[src/rtl/switch_port_ingress.sv]
// Per-port ingress stage: classifies packets, queues valid ones in a FIFO and routes
// each queued packet to its target outputs. Optional build macro: INGRESS_SELF_FILTER_EN.
module switch_port_ingress #(
    parameter int DATA_WIDTH = 16,
    parameter int DEPTH      = 8,
    parameter int PORT_ID    = 0
) (
    input  logic                       clk,
    input  logic                       rst_n,
    input  logic                       in_valid,
    output logic                       in_ready,
    input  logic [DATA_WIDTH-1:0]      in_pkt,
    output logic [3:0]                 req_o,
    input  logic [3:0]                 gnt_i,
    output logic                       out_valid,
    output logic [DATA_WIDTH-1:0]      out_pkt,
    output logic [3:0]                 out_dest,
    output logic [1:0]                 out_type,
    output logic [1:0]                 state_o,
    output logic [$clog2(DEPTH):0]     fifo_count,
    output logic [7:0]                 err_count
);

    localparam int AW = $clog2(DEPTH);
    localparam int CW = AW + 1;
    localparam logic [CW-1:0] DEPTH_C   = CW'(DEPTH);
    localparam logic [3:0]    SELF_MASK = 4'(1 << PORT_ID);
`ifdef INGRESS_SELF_FILTER_EN
    localparam bit FILTER_EN = 1'b1;
`else
    localparam bit FILTER_EN = 1'b0;
`endif

    typedef enum logic [1:0] {IDLE = 2'b00, ROUTE = 2'b01, ARB_WAIT = 2'b10, TRANSMIT = 2'b11} state_t;
    typedef enum logic [1:0] {P_ERR = 2'b00, P_SDP = 2'b01, P_MDP = 2'b10, P_BDP = 2'b11} ptype_t;

    function automatic ptype_t classify(input logic [3:0] src, input logic [3:0] tgt);
        if (tgt == 4'b0000 || !$onehot(src)) return P_ERR;
        case ($countones(tgt))
            1:       return P_SDP;
            4:       return P_BDP;
            default: return P_MDP;
        endcase
    endfunction

    state_t                  state, state_nx;
    ptype_t                  in_type, ptype;
    logic [DATA_WIDTH-1:0]   mem [DEPTH];
    logic [AW-1:0]           wr_ptr, rd_ptr;
    logic [CW-1:0]           count;
    logic [DATA_WIDTH-1:0]   head, wr_pkt;
    logic [3:0]              in_src, in_tgt, pending, served;
    logic                    accept, push, pop, drop;

    // Incoming packet fields; the stored packet carries the filtered target.
    assign in_src  = in_pkt[DATA_WIDTH-1 -: 4];
    assign in_tgt  = FILTER_EN ? (in_pkt[DATA_WIDTH-5 -: 4] & ~SELF_MASK) : in_pkt[DATA_WIDTH-5 -: 4];
    assign in_type = classify(in_src, in_tgt);
    assign wr_pkt  = {in_src, in_tgt, in_pkt[DATA_WIDTH-9:0]};

    assign in_ready   = (count < DEPTH_C);
    assign accept     = in_valid && in_ready;
    assign push       = accept && (in_type != P_ERR);
    assign drop       = accept && (in_type == P_ERR);
    assign pop        = (state == IDLE) && (count != '0);
    assign fifo_count = count;
    assign state_o    = state;

    // NOTE: storage array carries no reset; only pointers and count define validity,
    // which keeps it mappable to plain RAM.
    always_ff @(posedge clk) begin
        if (push) mem[wr_ptr] <= wr_pkt;
    end

    // NOTE: every sequential assignment uses <= so all registers update from the
    // same pre-edge values regardless of statement order.
    always_ff @(posedge clk or negedge rst_n) begin
        if (!rst_n) begin
            wr_ptr    <= '0;
            rd_ptr    <= '0;
            count     <= '0;
            err_count <= '0;
        end else begin
            if (push) wr_ptr <= wr_ptr + AW'(1);
            if (pop)  rd_ptr <= rd_ptr + AW'(1);
            case ({push, pop})
                2'b10:   count <= count + CW'(1);
                2'b01:   count <= count - CW'(1);
                default: ;
            endcase
            if (drop && err_count != 8'hFF) err_count <= err_count + 8'd1;
        end
    end

    always_ff @(posedge clk or negedge rst_n) begin
        if (!rst_n) state <= IDLE;
        else        state <= state_nx;
    end

    // Per-packet routing context: head packet, outputs still owed, outputs won this round.
    always_ff @(posedge clk or negedge rst_n) begin
        if (!rst_n) begin
            head    <= '0;
            pending <= '0;
            served  <= '0;
            ptype   <= P_ERR;
        end else begin
            case (state)
                IDLE:     if (pop) head <= mem[rd_ptr];
                ROUTE: begin
                    pending <= head[DATA_WIDTH-5 -: 4];
                    ptype   <= classify(head[DATA_WIDTH-1 -: 4], head[DATA_WIDTH-5 -: 4]);
                end
                ARB_WAIT: if ((gnt_i & pending) != 4'b0000) served <= gnt_i & pending;
                TRANSMIT: pending <= pending & ~served;
                default:  ;
            endcase
        end
    end

    // NOTE: all outputs of this block get a default first, so no path leaves one
    // unassigned and no latch is inferred.
    always_comb begin
        state_nx  = state;
        req_o     = 4'b0000;
        out_valid = 1'b0;
        out_pkt   = '0;
        out_dest  = 4'b0000;
        out_type  = P_ERR;
        case (state)
            IDLE:  if (count != '0) state_nx = ROUTE;
            ROUTE: state_nx = ARB_WAIT;
            ARB_WAIT: begin
                req_o = pending;
                if ((gnt_i & pending) != 4'b0000) state_nx = TRANSMIT;
            end
            TRANSMIT: begin
                out_valid = 1'b1;
                out_pkt   = head;
                out_dest  = served;
                out_type  = ptype;
                state_nx  = ((pending & ~served) == 4'b0000) ? IDLE : ARB_WAIT;
            end
            default: state_nx = IDLE;
        endcase
    end

endmodule

[config.mk]
export PLATFORM = asap7
export DESIGN_NAME = switch_port_ingress
export DESIGN_NICKNAME = d
export VERILOG_FILES = /design/src/rtl/switch_port_ingress.sv
export SDC_FILE = /design/constraint.sdc
export NUM_CORES = 1
export LEC_CHECK = 0
export ABC_CLOCK_PERIOD_IN_PS = 240
export BUFFER_PORTS_ARGS = -buffer_cell BUFx4_ASAP7_75t_R
export CAP_MARGIN = 20
export CORE_MARGIN = 0.75
export CORE_UTILIZATION = 50
export CORNER = BC
export CTS_BUF_LIST = BUFx4_ASAP7_75t_R
export DETAILED_ROUTE_END_ITERATION = 6
export GPL_TIMING_DRIVEN = 0
export HOLD_SLACK_MARGIN = 10.0
export MAX_ROUTING_LAYER = M5
export PLACE_DENSITY_LB_ADDON = 0.3
export SLEW_MARGIN = 5
export SYNTH_ARGS = -nofsm -noshare
export SYNTH_HDL_FRONTEND = slang
export SYNTH_SLANG_ARGS = --single-unit
[constraint.sdc]
# times in ps, capacitances in fF
create_clock -name clk -period 240 [get_ports clk]
set_input_delay 48 -clock clk [delete_from_list [all_inputs] [get_ports clk]]
set_output_delay 48 -clock clk [all_outputs]
set_load 2 [all_outputs]
==> results of run 1 <==
[sequential cells by signal (all words and copies together) (netlist names)]
signal      count
err_count       8
fifo_count      4
head           16
mem           128
pending         4
ptype           2
rd_ptr          3
served          4
state_o         2
wr_ptr          3
[metal layers]
layer / up-vias / global-route usage, % / share of wire (%)
M1: 3224 / - / -
M2: 4359 / 26.4 / 43
M3: 409 / 19.1 / 46
M4: 36 / 2.08 / 9.2
M5: 0 / 1.93 / 1.4
M6: 0 / - / 0
M7: - / - / 0
[through the flow]
| stage | power [mW] | TNS, ps | setup slack [ps] |
|---|---|---|---|
| 6_report | 3.85 | 0 | 5.88 |
| 5_1_grt | 3.97 | -7.19 | -1.53 |
| 4_1_cts | 3.76 | 0 | 1.75 |
| 3_5_place_dp | 3.15 | -16.3 | -16.3 |
| 3_3_place_gp | 3.14 | -14.9 | -14.9 |
| 2_1_floorplan | 2.79 | 0 | 0.678 |
[worst max-delay path by stage]
stage                    endpoint  slack, ps  depth (start not counted)
floorplan           fifo_count[2]        0.7                          9
global placement    fifo_count[2]        -15                          9
detailed placement  fifo_count[2]        -16                          9
CTS                   out_pkt[11]          2                          4
global route             req_o[1]         -2                          5
finish                   req_o[0]          6                          5
[critical path, cell delays in order, from the launching register on]
cell and delay, ps:
DFFASRHQNx1 44, BUFx6f 17, INVx1 9, BUFx3 20, AND3x1 20, BUFx4 18
[repair_timing]
action,4_1_cts,5_1_grt
setup endpoints to repair,26,25
setup buffers,4,10
hold endpoints to repair,88,4
gates cloned,1,1
resized for setup,12,22
pin swaps,1,2
hold buffers,10,1
[cells in the mapped netlist (3+ instances only)]
cell type / count
AO22x1: 3
OR4x1: 10
OR3x1: 6
AND2x2: 9
INVx1: 109
BUFx4f: 9
BUFx2: 38
DFFHQNx1: 128
AO32x1: 6
OA21x2: 98
OA211x2: 65
AND4x1: 4
XNOR2x2: 11
BUFx6f: 8
AND3x1: 8
AO21x1: 58
DFFASRHQNx1: 46
OAI21x1: 10
NAND2x1: 152
OR2x2: 4
BUFx3: 7
OR5x1: 20
NOR2x1: 77
AND5x2: 3
[area by class of cell]
class,instances,area (µm²)
Multi-Input combinational cell,556,55.8
Clock buffer,18,1.84
Sequential cell,174,54.8
Clock inverter,14,1.08
Inverter,109,4.77
Tap cell,114,3.32
Timing Repair Buffer,83,8.38
Tie cell,46,2.01
Buffer,62,6.44
Fill cell,1284,101
[where the power goes]
part	total [mW]	internal, mW	switching [mW]
combinational	1.74	0.921	0.824
clock	0.609	0.209	0.400
sequential	1.50	1.34	0.153
[cell families (layout without fill, tap and decap cells)]
group	Yosys count	in the layout	share of synthesized area, %
compound gates	244	244	21.0
other cells	1	46	0.0360
xor+xnor	16	16	2.16
flops	174	174	45.1
simple gates	294	294	22.4
buf+inv	173	286	8.97
fa+ha+maj	2	2	0.336
==> reports/metrics.csv, run 1 <==
metric;value;unit
sequential area share after synthesis;45.1;%
grt total ovfl;0;
power per cell area;27800;mW/mm²
routed wl M4;217;µm
min Tclk post-route;234;ps
share of layout cells above drive strength 1;34.7;%
mapped cell area;121;µm²
reg2reg start;fifo_count[1];
top_reg_cell synth;DFFHQNx1;
PortBufs;56;
DR WL/cell;2.00;µm
Area growth, synth to finish;14.1;%
Core Footprint;239;µm²
hold depth;2;
Cell Count, Final, Fillers Out;1176;
RePlAce Congestion;0.627;
Worst R2R Setup Slack;8;ps
Final Util;57.8;%
total of max-cap violations;0;
row count;57;
root buffer cell;BUFx4;
total die area;292;µm²
Least-Margin Pin Slew;113;ps
M2 wire length;1.01;mm
dpl hpwl;1.76;mm
ANT cells;0;
Clock Skew;6.28;ps
worst rel slew slack;64.8;%
num ports;65;
CTS H-tree lvls;4;
Initial Util;50.7;%
CTS tree;built;
clk sinks;174;
vias in the first global route;7074;
crit share post-route;97.6;%
first-pass GRT wire length;3.69;mm
CTS clk-pin slew, worst paths;23;ps
Lkg Pwr;89.4;nW
Via density;6.83;
crit path launch;state_o[1];
Synth area leader;DFFHQNx1;
Worst Path Arrival;186;ps
post-placement cell area;132;µm²
Yosys top cell area share;30.8;%
hold endpoint;mem[0][4];
die width;17.1;µm
run status;finished, final reports clean;
Yosys reg bits;174;
synth warn;1;
worst r2r dst;fifo_count[2];
final WL;2.35;mm
dpl cells;1119;
Synth area leaders;DFFHQNx1 (31%), DFFASRHQNx1 (14%), NAND2x1 (11%);
Post-Syn Instances;904;
Hold Vio Cnt, Final;0;
clock tree buffer depth;2;
unrepaired setup endpoints after global routing;yes;
most frequent cells in the layout;NAND2x1 (152), DFFHQNx1 (128), INVx1 (111);
pin count of the biggest net entering global routing;47;
GRT Total Usage;13.1;%
cell area after layout;138;µm²
worst-skew pair later-pin latency;59;ps
Hold Slack;13.9;ps
Req. time, crit path;192;ps
Die Y;17.1;µm
Hold Startpoint;in_pkt[4];
drt pass-1 iters;4;
worst-path fanout max;10;
Hold WC Path Type;in -> reg;
drt drc;0;
Final #Nets;1074;
Setup crit start kind;flip-flop;
# setup viols final;0;
number of CTS-inserted buffers;17;
crit path capture type;primary output;
Slew Viols, Final;0;
initial drt markers;161;
M3 WL;1.09;mm
fmax;4270;MHz
Reg2Reg Depth;8;
most common cell after layout, fill and taps aside;NAND2x1;
Synth cell types;34;
Post-Syn Area per Cell;0.134;µm²
vias after detailed routing;8028;
antenna violation net count after detailed routing;0;
asr flop ratio synth;26.4;%
Setup CP Type;reg -> out;
worst vdd ir;0.0109;V
Power figures use the tool's default switching activity.
==> run 2, diff against run 1 <==
Settings changed: CTS_CLUSTER_SIZE set to 40, GPL_TIMING_DRIVEN 0 to not set.
==> reports/metrics.csv, run 2 (same netlist as run 1, synthesis figures left out) <==
metric;value;unit
worst r2r dst;fifo_count[2];
vias after detailed routing;7951;
Worst R2R Setup Slack;22;ps
DR top layer;M5;
Largest Register;mem;
Worst setup endpoint;out_pkt[2];
total of max-cap violations;0;
final WL;2.26;mm
Via density;6.84;
number of CTS-inserted buffers;17;
routed wl M4;201;µm
Setup CP Type;reg -> out;
cell area after layout;137;µm²
fmax;4320;MHz
Least-Margin Pin Slew;112;ps
min Tclk post-route;231;ps
Worst Path Arrival;183;ps
first-pass GRT wire length;3.58;mm
Initial Util;50.7;%
Hold Slack;13.6;ps
DR WL/cell;1.94;µm
num ports;65;
Slew Viols, Final;0;
Core Footprint;239;µm²
grt total ovfl;0;
Clock Skew;4.64;ps
Hold Vio Cnt, Final;0;
Setup crit start kind;flip-flop;
total die area;292;µm²
clock tree buffer depth;2;
CTS tree;built;
Die Y;17.1;µm
Req. time, crit path;192;ps
root buffer cell;BUFx4;
worst-path fanout max;12;
reg2reg start;fifo_count[3];
CTS H-tree lvls;4;
power per cell area;27400;mW/mm²
initial drt markers;218;
Area growth, synth to finish;12.9;%
worst vdd ir;0.0121;V
dpl hpwl;1.52;mm
Reg2Reg Depth;9;
Clock Power Share;15.9;%
worst slack at placement;1.18;ps
internal power;2.43;mW
Hold Startpoint;in_pkt[2];
ANT cells;0;
drt drc;0;
power share of the sequential group;40.3;%
row count;57;
Largest register FFs;128;
clk sinks;174;
GRT Total Usage;12.7;%
run status;finished, final reports clean;
pin count of the biggest net entering global routing;47;
share of layout cells above drive strength 1;33.9;%
Final #Nets;1060;
Logic pwr share;43.9;%
Lkg Pwr;88.1;nW
crit path launch;state_o[0];
drt pass-1 iters;4;
antenna violation net count after detailed routing;0;
die width;17.1;µm
most common cell after layout, fill and taps aside;NAND2x1;
M2 wire length;960;µm
vias in the first global route;7023;
most frequent cells in the layout;NAND2x1 (152), DFFHQNx1 (128), INVx1 (109);
post-placement cell area;133;µm²
M3 WL;1.06;mm
worst-skew pair later-pin latency;58;ps
total negative slack;0;ps
# setup viols final;0;
RePlAce Congestion;0.585;
CTS clk-pin slew, worst paths;23;ps
Final WS setup;8.59;ps
unrepaired setup endpoints after global routing;no;
crit path capture type;primary output;
largest registers;mem: 128 flops, head: 16 flops, err_count: 8 flops;
Net Sw Power;1.32;mW
worst rel slew slack;65.1;%
sw frac;35.2;%
Hold WC Path Type;in -> reg;
PortBufs;64;
crit share post-route;96.4;%
run 2: what timing repair did:
action / 4_1_cts / 5_1_grt
endpoints found under the hold margin: 47 / 11
resized for setup: 6 / 2
setup endpoints to repair: 27 / 27
setup buffers: 1 / 4
pin swaps: 1 / 1
hold buffers: 2 / 4
gates cloned: 1 / 1
run 2: worst max-delay path: stages (launching register included):
cell and delay [ps]:
DFFASRHQNx1 48, BUFx6f 20, OR2x6 26, NOR2x1 10, BUFx4 20
run 2: per-stage QoR:
stage                     cells  util, %  total power, mW
final                      1162     57.2             3.75
after global routing       1162     57.2             3.87
after CTS                  1153     56.9             3.73
after detailed placement   1117     55.5             3.15
after global placement     1117     55.5             3.14
after floorplan             949        -             2.79
run 2: per-layer routing:
metal	vias up	global-route usage [%]
M2	4339	25.0
M4	44	2.59
M7	-	-
M6	0	-
M3	371	18.3
M1	3197	-
M5	0	2.07
run 2: power by group through the flow:
stage / registers (mW) / clock network, mW / logic (mW)
after floorplan: 1.53 / 0 / 1.26
after global placement: 1.55 / 0 / 1.59
after detailed placement: 1.55 / 0 / 1.60
after CTS: 1.51 / 0.604 / 1.62
after global routing: 1.52 / 0.635 / 1.72
final: 1.51 / 0.595 / 1.64
run 2: worst min-delay path by stage:
stage          cells after the start  slack, ps           end
6_report                           2         14     mem[2][2]
5_1_grt                            2         10     mem[5][0]
4_1_cts                            2         12     mem[1][3]
3_5_place_dp                       1         41  err_count[7]
3_3_place_gp                       1         39  err_count[7]
2_1_floorplan                      0         31  err_count[0]
run 2: cell type report:
class	instances	area, µm²
clock buffer	18	1.84
clock inverter	14	1.01
fill	1302	102
inverter	109	4.78
multi-input combinational	558	56.1
sequential	174	54.8
tap	114	3.32
tie	46	2.01
timing repair buffer	129	13.2
==> run 3, diff against run 2 <==
Settings changed: CORE_UTILIZATION 50 to 40, PLACE_DENSITY_LB_ADDON 0.3 to not set.
==> reports/metrics.csv, run 3 (same netlist as run 1, synthesis figures left out) <==
metric;value;unit
first-pass GRT wire length;3.71;mm
Largest register FFs;128;
Initial Util;40.4;%
Clock Skew;5.20;ps
Lkg Pwr;91.0;nW
initial drt markers;195;
share of layout cells above drive strength 1;35.5;%
die width;18.9;µm
vias in the first global route;7129;
Net Sw Power;1.46;mW
violated checks;setup timing;
Via density;6.76;
total die area;358;µm²
Core Footprint;300;µm²
Logic pwr share;43.9;%
most frequent cells in the layout;NAND2x1 (152), DFFHQNx1 (128), INVx1 (107);
Filler cells;1608;
worst vdd ir;0.0102;V
GRT Total Usage;10.6;%
Worst Path Arrival;323;ps
CTS clk-pin slew, worst paths;24;ps
drt pass-1 iters;4;
Die Y;18.9;µm
drt drc;0;
run status;finished, violations left;
fmax;3620;MHz
worst-path fanout max;104;
worst rel slew slack;19.2;%
Final #Nets;1069;
clk sinks;174;
CTS H-tree lvls;4;
sw frac;36.6;%
Area growth, synth to finish;16.6;%
crit path capture type;flip-flop;
final WL;2.37;mm
worst-skew pair later-pin latency;61;ps
ANT cells;0;
clock tree buffer depth;2;
root buffer cell;BUFx4;
M3 WL;1.08;mm
Clock Power Share;18.1;%
Final Util;47.1;%
M2 wire length;1.12;mm
CTS tree;built;
RePlAce Congestion;0.569;
antenna violation net count after detailed routing;0;
unrepaired setup endpoints after global routing;yes;
routed wl M4;139;µm
power share of the sequential group;38.0;%
Setup CP Type;reg -> reg;
Power Total;3.98;mW
Req. time, crit path;287;ps
grt total ovfl;0;
total of max-cap violations;0;
pin count of the biggest net entering global routing;105;
dpl hpwl;1.58;mm
vias after detailed routing;8012;
DR WL/cell;2.00;µm
worst slack at placement;-10.6;ps
row count;64;
Final WS setup;-36.3;ps
PortBufs;64;
Hold Vio Cnt, Final;0;
# setup viols final;26;
most common cell after layout, fill and taps aside;NAND2x1;
power per cell area;28100;mW/mm²
Hold WC Path Type;in -> reg;
Largest Register;mem;
number of CTS-inserted buffers;17;
Setup crit start kind;flip-flop;
total negative slack;-262;ps
Slew Viols, Final;0;
Least-Margin Pin Slew;259;ps
largest registers;mem: 128 flops, head: 16 flops, err_count: 8 flops;
crit share post-route;115;%
min Tclk post-route;276;ps
num ports;65;
internal power;2.52;mW
-- run 3: changes by cell type in the layout (fill, tap and decap cells not counted), sizes merged --
cell,delta
BUF,+9
CKINVDC,+6
INV,-4
OR2,-2
-- run 3: through the flow --
stage	cells	hold WS [ps]	cell area, µm²
2_1_floorplan	949	31.1	123
3_3_place_gp	1126	39.2	133
3_5_place_dp	1126	40.4	133
4_1_cts	1176	10.1	140
5_1_grt	1185	10.3	141
6_report	1185	13.2	141
-- run 3: repair_timing --
item                                   4_1_cts  5_1_grt
hold buffers                                10        4
setup endpoints to repair                   28       35
pin swaps                                    1        4
resized for setup                           18       36
endpoints found under the hold margin       73       16
cloned                                       2        2
setup buffers                                6        3
-- run 3: power groups by stage --
| stage | logic, mW | clock network (mW) | registers (mW) |
|---|---|---|---|
| final | 1.75 | 0.721 | 1.51 |
| after global routing | 1.83 | 0.758 | 1.52 |
| after CTS | 1.67 | 0.730 | 1.50 |
| after detailed placement | 1.60 | 0 | 1.55 |
| after global placement | 1.59 | 0 | 1.55 |
| after floorplan | 1.26 | 0 | 1.53 |
-- run 3: worst paths after layout --
check / from / end / slack (ps) / depth (start not counted)
setup reg to reg: rd_ptr[1] / head[1] / -36 / 5
min in group asynchronous: rst_n / fifo_count[1] / 19 / 3
setup / recovery: rd_ptr[1] / head[1] / -36 / 5
hold / removal: in_pkt[0] / mem[4][0] / 13 / 2
max in group asynchronous: rst_n / wr_ptr[1] / 175 / 4
hold reg to reg: err_count[7] / err_count[7] / 40 / 1
-- run 3: cell type report --
type	instances	area [µm²]	area share, %
Sequential cell	174	54.8	38.7
Timing Repair inverter	1	0.0583	0.0412
Inverter	109	4.84	3.42
Timing Repair Buffer	139	15.0	10.6
Clock inverter	15	2.97	2.10
Tap cell	128	3.73	2.64
Multi-Input combinational cell	556	56.4	39.8
Clock buffer	17	1.74	1.23
Tie cell	46	2.01	1.42
-- run 3: per-layer routing --
metal  up-vias  global-route usage (%)  share of wire, %
M2        4477                    21.5                47
M4          35                    1.98               5.9
M7           -                       -                 0
M5           0                    1.46               1.3
M6           0                       -                 0
M1        3215                       -                 -
M3         285                    15.1                45
-- run 3: worst max-delay path: stages, from the launching register on --
cell         delay [ps]
DFFASRHQNx1          53
BUFx24               28
NAND2x1              39
OA211x2              23
OR5x1                23
OA21x2               17
